[src/rtl/mem_access_unit.sv]
// -----------------------------------------------------------------------------
// mem_access_unit
// Converts byte/halfword/word CPU loads and stores into accesses to a 32-bit
// word RAM with a one-cycle read latency. Sub-word stores are done as
// read-modify-write; loads are lane-extracted and sign/zero-extended.
// Misaligned or illegal-size requests complete with resp_err and never touch
// the RAM.
//
// Ports
//   clk, rstn         clock (rising edge), asynchronous active-low reset
//   req_valid/ready   request handshake; ready only while idle
//   req_we            1 = store, 0 = load
//   req_size          0 byte, 1 halfword, 2 word, 3 illegal
//   req_unsigned      zero-extend sub-word loads
//   req_addr/wdata    byte address, right-aligned store data
//   resp_valid        one-cycle completion pulse
//   resp_rdata/err    load data / error flag, held until the next completion
//   ram_wren          word-RAM write enable (one cycle per store)
//   ram_address       word-aligned byte address, 0 when not accessing
//   ram_write_data    word-RAM write data
//   ram_data          word-RAM read data, valid the cycle after the address
// -----------------------------------------------------------------------------
`ifndef RAM_ADDRESS_BITWIDTH
`define RAM_ADDRESS_BITWIDTH 16
`endif

module mem_access_unit #(
    parameter int ADDR_W = `RAM_ADDRESS_BITWIDTH
) (
    input  logic              clk,
    input  logic              rstn,
    input  logic              req_valid,
    output logic              req_ready,
    input  logic              req_we,
    input  logic [1:0]        req_size,
    input  logic              req_unsigned,
    input  logic [ADDR_W-1:0] req_addr,
    input  logic [31:0]       req_wdata,
    output logic              resp_valid,
    output logic [31:0]       resp_rdata,
    output logic              resp_err,
    output logic              ram_wren,
    output logic [ADDR_W-1:0] ram_address,
    output logic [31:0]       ram_write_data,
    input  logic [31:0]       ram_data
);

    typedef enum logic [2:0] {
        IDLE    = 3'd0,
        RD_ADDR = 3'd1,
        RD_DATA = 3'd2,
        WR      = 3'd3,
        RESP    = 3'd4
    } state_t;

    // -------------------------------------------------------------------------
    // Helpers
    // -------------------------------------------------------------------------

    // Misalignment / illegal-size detection.
    function automatic logic req_error(input logic [1:0] size, input logic [1:0] lane);
        logic err;
        case (size)
            2'd0:    err = 1'b0;
            2'd1:    err = lane[0];
            2'd2:    err = (lane != 2'b00);
            default: err = 1'b1;
        endcase
        return err;
    endfunction

    // Pick the addressed little-endian lane out of a RAM word and extend it.
    function automatic logic [31:0] load_extract(input logic [31:0] word,
                                                 input logic [1:0]  size,
                                                 input logic [1:0]  lane,
                                                 input logic        uns);
        logic [7:0]  b;
        logic [15:0] h;
        logic [31:0] r;
        case (lane)
            2'd0:    b = word[7:0];
            2'd1:    b = word[15:8];
            2'd2:    b = word[23:16];
            default: b = word[31:24];
        endcase
        h = lane[1] ? word[31:16] : word[15:0];
        case (size)
            2'd0:    r = uns ? {24'h000000, b} : {{24{b[7]}}, b};
            2'd1:    r = uns ? {16'h0000, h}   : {{16{h[15]}}, h};
            2'd2:    r = word;
            default: r = 32'h0000_0000;
        endcase
        return r;
    endfunction

    // Replace only the addressed lane of the old RAM word with store data.
    function automatic logic [31:0] merge_store(input logic [31:0] old,
                                                input logic [31:0] wdata,
                                                input logic [1:0]  size,
                                                input logic [1:0]  lane);
        logic [31:0] r;
        r = old;
        case (size)
            2'd0: begin
                case (lane)
                    2'd0:    r[7:0]   = wdata[7:0];
                    2'd1:    r[15:8]  = wdata[7:0];
                    2'd2:    r[23:16] = wdata[7:0];
                    default: r[31:24] = wdata[7:0];
                endcase
            end
            2'd1: begin
                if (lane[1]) begin
                    r[31:16] = wdata[15:0];
                end else begin
                    r[15:0] = wdata[15:0];
                end
            end
            default: r = wdata;
        endcase
        return r;
    endfunction

    // -------------------------------------------------------------------------
    // State
    // -------------------------------------------------------------------------
    state_t            state_q, state_d;
    logic              we_q, we_d;
    logic [1:0]        size_q, size_d;
    logic              uns_q, uns_d;
    logic [ADDR_W-1:0] addr_q, addr_d;
    logic [31:0]       wdata_q, wdata_d;

    logic              req_ready_q, req_ready_d;
    logic              resp_valid_q, resp_valid_d;
    logic [31:0]       resp_rdata_q, resp_rdata_d;
    logic              resp_err_q, resp_err_d;
    logic              ram_wren_q, ram_wren_d;
    logic [ADDR_W-1:0] ram_address_q, ram_address_d;
    logic [31:0]       ram_write_data_q, ram_write_data_d;

    // Next-state logic and request capture.
    always_comb begin
        state_d = state_q;
        we_d    = we_q;
        size_d  = size_q;
        uns_d   = uns_q;
        addr_d  = addr_q;
        wdata_d = wdata_q;
        case (state_q)
            IDLE: begin
                if (req_valid) begin
                    we_d    = req_we;
                    size_d  = req_size;
                    uns_d   = req_unsigned;
                    addr_d  = req_addr;
                    wdata_d = req_wdata;
                    if (req_error(req_size, req_addr[1:0])) begin
                        state_d = RESP;
                    end else if (req_we && (req_size == 2'd2)) begin
                        state_d = WR;
                    end else begin
                        state_d = RD_ADDR;
                    end
                end else begin
                    state_d = IDLE;
                end
            end
            RD_ADDR: state_d = RD_DATA;
            RD_DATA: state_d = we_q ? WR : RESP;
            WR:      state_d = RESP;
            RESP:    state_d = IDLE;
            default: state_d = IDLE;
        endcase
    end

    // Registered output values derived from the state being entered.
    always_comb begin
        req_ready_d      = (state_d == IDLE);
        resp_valid_d     = (state_d == RESP);
        ram_wren_d       = (state_d == WR);
        ram_address_d    = {ADDR_W{1'b0}};
        ram_write_data_d = 32'h0000_0000;
        resp_rdata_d     = resp_rdata_q;
        resp_err_d       = resp_err_q;

        if ((state_d == RD_ADDR) || (state_d == RD_DATA) || (state_d == WR)) begin
            ram_address_d = {addr_d[ADDR_W-1:2], 2'b00};
        end else begin
            ram_address_d = {ADDR_W{1'b0}};
        end

        // Entering WR from RD_DATA means a sub-word store: merge into the
        // word just read. Entering from IDLE means a full-word store.
        if (state_d == WR) begin
            if (state_q == RD_DATA) begin
                ram_write_data_d = merge_store(ram_data, wdata_q, size_q, addr_q[1:0]);
            end else begin
                ram_write_data_d = wdata_d;
            end
        end else begin
            ram_write_data_d = 32'h0000_0000;
        end

        // Response fields are only updated on entry into RESP and then held.
        if (state_d == RESP) begin
            case (state_q)
                IDLE: begin
                    resp_rdata_d = 32'h0000_0000;
                    resp_err_d   = 1'b1;
                end
                RD_DATA: begin
                    resp_rdata_d = load_extract(ram_data, size_q, addr_q[1:0], uns_q);
                    resp_err_d   = 1'b0;
                end
                default: begin
                    resp_rdata_d = 32'h0000_0000;
                    resp_err_d   = 1'b0;
                end
            endcase
        end else begin
            resp_rdata_d = resp_rdata_q;
            resp_err_d   = resp_err_q;
        end
    end

    // State, captured request and output registers.
    always_ff @(posedge clk or negedge rstn) begin
        if (!rstn) begin
            state_q          <= IDLE;
            we_q             <= 1'b0;
            size_q           <= 2'd0;
            uns_q            <= 1'b0;
            addr_q           <= {ADDR_W{1'b0}};
            wdata_q          <= 32'h0000_0000;
            req_ready_q      <= 1'b1;
            resp_valid_q     <= 1'b0;
            resp_rdata_q     <= 32'h0000_0000;
            resp_err_q       <= 1'b0;
            ram_wren_q       <= 1'b0;
            ram_address_q    <= {ADDR_W{1'b0}};
            ram_write_data_q <= 32'h0000_0000;
        end else begin
            state_q          <= state_d;
            we_q             <= we_d;
            size_q           <= size_d;
            uns_q            <= uns_d;
            addr_q           <= addr_d;
            wdata_q          <= wdata_d;
            req_ready_q      <= req_ready_d;
            resp_valid_q     <= resp_valid_d;
            resp_rdata_q     <= resp_rdata_d;
            resp_err_q       <= resp_err_d;
            ram_wren_q       <= ram_wren_d;
            ram_address_q    <= ram_address_d;
            ram_write_data_q <= ram_write_data_d;
        end
    end

    assign req_ready      = req_ready_q;
    assign resp_valid     = resp_valid_q;
    assign resp_rdata     = resp_rdata_q;
    assign resp_err       = resp_err_q;
    assign ram_wren       = ram_wren_q;
    assign ram_address    = ram_address_q;
    assign ram_write_data = ram_write_data_q;

endmodule

[config.mk]
export PLATFORM = asap7
export DESIGN_NAME = mem_access_unit
export DESIGN_NICKNAME = d
export VERILOG_FILES = /design/src/rtl/mem_access_unit.sv
export SDC_FILE = /design/constraint.sdc
export NUM_CORES = 1
export LEC_CHECK = 0
export BUFFER_PORTS_ARGS = -buffer_cell BUFx2_ASAP7_75t_R
export CORE_UTILIZATION = 50
export CORNER = BC
export CTS_CLUSTER_SIZE = 30
export DETAILED_ROUTE_END_ITERATION = 8
export GPL_TIMING_DRIVEN = 0
export MAX_ROUTING_LAYER = M5
export PLACE_DENSITY = 0.79
export SYNTH_ARGS = -nofsm -noshare
export SYNTH_HDL_FRONTEND = slang
export SYNTH_SLANG_ARGS = --single-unit
[constraint.sdc]
# times in ps, capacitances in fF
create_clock -name clk -period 320 [get_ports clk]
set_input_delay 48 -clock clk [delete_from_list [all_inputs] [get_ports clk]]
set_output_delay 48 -clock clk [all_outputs]
set_load 0.5 [all_outputs]
# Yosys cells after proc, flatten, opt, wreduce, memory -nomap -nowiden
# Index checks and enable logic that the tools add are counted.
[op_classes] eq_ne=13 mux=29 n_reduce_logical=11
[ops] cell="2-to-1 mux 32 bit" count=7
[ops] cell="2-to-1 mux 16 bit" count=6
[ops] cell="one-hot mux 32 bit (3 select lines)" count=1
[ops] cell="one-hot mux 32 bit (2 select lines)" count=1
[ops] cell="2-to-1 mux 8 bit" count=4
[ops] cell="one-hot mux 8 bit (3 select lines)" count=1
[ops] cell="equality test 3 x 2 -> 1 bit (second input constant)" count=4
[ops] cell="one-hot mux 3 bit (4 select lines)" count=1
[ops] cell="2-to-1 mux 3 bit" count=3
[ops] cell="equality test 2 x 1 -> 1 bit (second input constant)" count=3
[ops] cell="equality test 2 bit (second input constant)" count=3
[ops] cell="equality test 3 x 1 -> 1 bit (second input constant)" count=2
[ops] cell="logical NOT 2 bit" count=3
[ops] cell="logical NOT 3 bit" count=2
[ops] cell="equality test 3 bit (second input constant)" count=1
[ops] cell="2-to-1 mux 1 bit" count=3
[ops] cell="one-hot mux 1 bit (3 select lines)" count=1
[ops] cell="OR reduction 3 bit" count=1
[ops] cell="logical OR 1 bit" count=2
[ops] cell="2-to-1 mux 2 bit" count=1
[ops] cell="AND reduction 2 bit" count=1
[ops] cell="nonzero test 2 bit" count=1
[ops] cell="logical AND 1 bit" count=1
[totals] regBits=139 input_bits=87 wordCells=67

# Longest topological paths before layout
[depth] ltp_word=11 ltp_mapped=7 mapped_depth_nobuf=5

# Worst setup path before layout
# No wires, ideal clock.
[synth_timing] path_type="flip-flop to flip-flop" from="register state_q[0]" to="register ram_write_data_q[4] (netlist: ram_write_data[4])" setup_ps=14.6 arrival_ps=176.9 required_time_ps=305.4 setup_slack_ps=128.4 path_stages_with_launch=7 n_path_buf=2 synth_period_minus_slack_ps=191.6 path_cell_list="DFFASRHQNx1 > AND3x4 > NAND2x2 > BUFx3 > BUFx2 > OA211x2 > OA21x2"
[synth_between] elab_chain_cells=4 elab_cells_between_ends=9 cone_classes="eq/ne (4); mux (4); reduce/logical (1)"
[synth_lines] item="from (decl)" line="127" rtl="state_t state_q, state_d;"
[synth_lines] item="from (signal assigned)" line="244" rtl="state_q <= state_d;"
[synth_lines] item="equality test 3 x 2 -> 1 bit (tied with other cells)" line="150" rtl="case (state_q)"
[synth_lines] item="one-hot mux 3 bit (4 select lines) or 2-to-1 mux 32 bit (tied branches)" line="150"
[synth_lines] item="equality test 3 x 2 -> 1 bit or 2-to-1 mux 32 bit (tied branches)" line="195, 196"
[synth_lines] item="2-to-1 mux 32 bit (*)" line="195" rtl="if (state_d == WR) begin"
[synth_lines] item="via ram_write_data_d[4]" line="140" rtl="logic [31:0] ram_write_data_q, ram_write_data_d;"
[synth_lines] item="to (signal assigned)" line="256" rtl="ram_write_data_q <= ram_write_data_d;"
[synth_lines] item="to (decl)" line="140"
# Mark *: on every way through the listed nets, which the timed path passes. The rest lies on a longest branch.
# A chain may end at the register's enable or synchronous reset.

# Worst setup path in the final report
[layout_timing] from="register state_q[1]" to="register ram_write_data_q[27] (netlist: ram_write_data[27])"
# Same word-level chain as after synthesis.

==> impl_metrics.ini <==
[layout]
diodes = 0
fill_cells = 1064
layout.nets = 1154
mostFrequentLayoutCells = BUFx2, DFFASRHQNx1, TIEHIx1
mostFrequentLayoutCell = BUFx2
design_area_um2 = 133
drive_above_1_share_pct = 42.9
area_growth_pct = 29.9
ff_latch_area_um2 = 51.6
multi_input_area_um2 = 41.6

[die]
die_h_um = 16.3
ios = 171
std_cell_rows = 52
dieArea_um2 = 266
core-area_um2 = 200
die-width_um = 16.3
initial_core_util_pct = 51.2

[timing]
finalSetupViolCount = 0
worst_pin_slew_ps = 83.5
maxSlewHeadroom_pct = 73.9
final.min_clock_period_ps = 220
hold_violations = 0
rsz0062_at_grt = no
finalMaxSlewViolations = 0
fin_crit_sh_pct = 68.7
clock.fmax_ghz = 4.55
skew_ps = 4.17
fin_setup_tns_ps = 0

[power_and_ir_drop]
ir_drop_v = 0.00700
p_leak_nw = 64.2
power.total_w = 0.00352
power_density_nw_per_um2 = 26500

[cts]
cts_tree = built
cts_buffers = 17
cts-resized-gates = 0
cts-root-buf = BUFx4
cts_buffer_depth = 2
path_clk_slew_ps = 12
htree_num_levels = 4
clkLatencyLatePin_ps = 64
clock-sinks = 136

[worst_setup_path]
reg2reg_depth = 6
worstSetupPathDepth = 6
worst_ep_required_time_ps = 367
critical_path_class = reg -> reg
crit_path_start_kind = flop
cp_common_cell = BUFx2
end_kind = flop
max_stage_delay_ps = 53
cp_max_fo = 10
cp.buffers_inverters = 4
critPathTopFamily = buffers and inverters
critPathArrivalTime_ps = 267
crit_path_top_delay_cell = DFFASRHQNx1
crit_chain = INVx1, AND3x1, BUFx3, BUFx2, BUFx2, OA211x2

[placed_design]
hpwlAfterDp_mm = 2.04
placed_cell_area_um2 = 124
gp_congestion = 0.657
io_buffers = 168

[routing]
vias_per_cell = 7.15
drtIter0Drc = 337
firstDrtPassIters = 4
drt-total-wl_mm = 2.69
wire_per_inst_um = 2.28
route.detailed.drc = 0
antenna_left = 0
vias = 8467

[logic_synthesis]
yosys-top-cells-area = DFFASRHQNx1, OA21x2, OA211x2
yosysTopAreaCell = DFFASRHQNx1
synthDistinctLibCells = 36
yosys_warnings = 1
syn_avg_cell_area_um2 = 0.148
postSynthCellCount = 692
ys_ff_latch = 136
post_synth_instance_area_um2 = 103
synth_top_area_share_pct = 50.3
synth.yosys.seq_area_share_pct = 50.3

[global_routing]
grt_usage_pct = 15.8
gr-total-overflow = 0
grt_first_pass_wirelength_mm = 3.99
grt_max_degree = 63
grt_pass1_vias = 7432

[min_path]
hold_path_class = in -> reg
whs_path_depth = 2

[run_status]
status = completed

[run]
maxCapViolCount = 0
-- final cells by class --
type | count | share of cell area, %
Tie cell | 138 | 4.53
Clock inverter | 12 | 0.800
Multi-Input combinational cell | 392 | 31.2
Sequential cell | 136 | 38.7
Timing Repair Buffer | 220 | 12.4
Tap cell | 104 | 2.28
Clock buffer | 20 | 3.01
Buffer | 56 | 3.45
Inverter | 106 | 3.55
-- cell usage after synthesis, drive strengths merged --
cell type / n
NOR2: 36
OAI21: 9
TIEHI: 1
AND2: 38
OA21: 55
TIELO: 1
OA211: 42
OA22: 1
AO22: 7
AOI21: 6
AOI22: 1
AND4: 2
AO221: 33
AO21: 40
OR3: 11
OR2: 1
INV: 106
AO32: 34
AND3: 14
AO222: 8
AOI221: 1
BUF: 56
NAND2: 38
OR4: 15
DFFASRHQN: 136
-- through the flow --
stage	setup WS, ps	util (%)	hold slack [ps]	instances
after floorplan	128	-	22.2	828
after global placement	31.6	61.8	45.2	1100
after detailed placement	108	62.2	45.7	1102
after CTS	103	65.8	0.00867	1165
after global routing	95.7	66.5	0.0891	1184
final	100	66.5	1.70	1184
-- routing by layer --
layer / global-route usage [%] / wire [um] / vias to the layer above
M2: 26.8 / 840 / 4445
M7: - / 0 / -
M6: - / 0 / 0
M5: 4.26 / 128 / 0
M3: 23.7 / 1290 / 855
M4: 5.04 / 432 / 125
M1: - / - / 3042
-- sequential cells by signal, indices dropped and copies added, names as in the netlist, 2 cells and up --
register	flops
wdata_q	32
ram_write_data	32
resp_rdata	32
ram_address	14
size_q	2
state_q	2
addr_q	16
-- where the power goes --
group,leakage [nW],switching [W],internal [W],total (W)
combinational,44.6,0.000912,0.000877,0.00179
clock,4.62,0.000285,0.000375,0.000659
sequential,15.0,0.000145,0.000930,0.00107
total,64.2,0.00134,0.00218,0.00352
-- final timing paths --
check / slack (ps) / endpoint / start
min reg2reg: 46 / addr_q[12]$_DFF_PN0_ / addr_q[12]$_DFF_PN0_
max in group asynchronous: 234 / req_ready$_DFF_PN1_ / rstn
min in group asynchronous: 9 / resp_rdata[12]$_DFFE_PN0P_ / rstn
max reg2reg: 100 / ram_write_data[27]$_DFF_PN0_ / state_q[1]$_DFF_PN0_
min: 2 / wdata_q[9]$_DFF_PN0_ / req_wdata[9]
max: 100 / ram_write_data[27]$_DFF_PN0_ / state_q[1]$_DFF_PN0_
-- logic make-up after synthesis --
logic type	Yosys count	share of synthesized area (%)
buffers and inverters	162	9.09
flip-flops	136	50.3
other	2	0.0853
AND/OR/NAND/NOR	155	13.8
AO/OA/AOI/OAI	237	26.7
-- what timing repair did --
action / in CTS / in global routing
hold endpoints to repair: 49 / 25
hold buffers: 31 / 19
setup buffers: 0 / 0
Power figures use the tool's default switching activity.
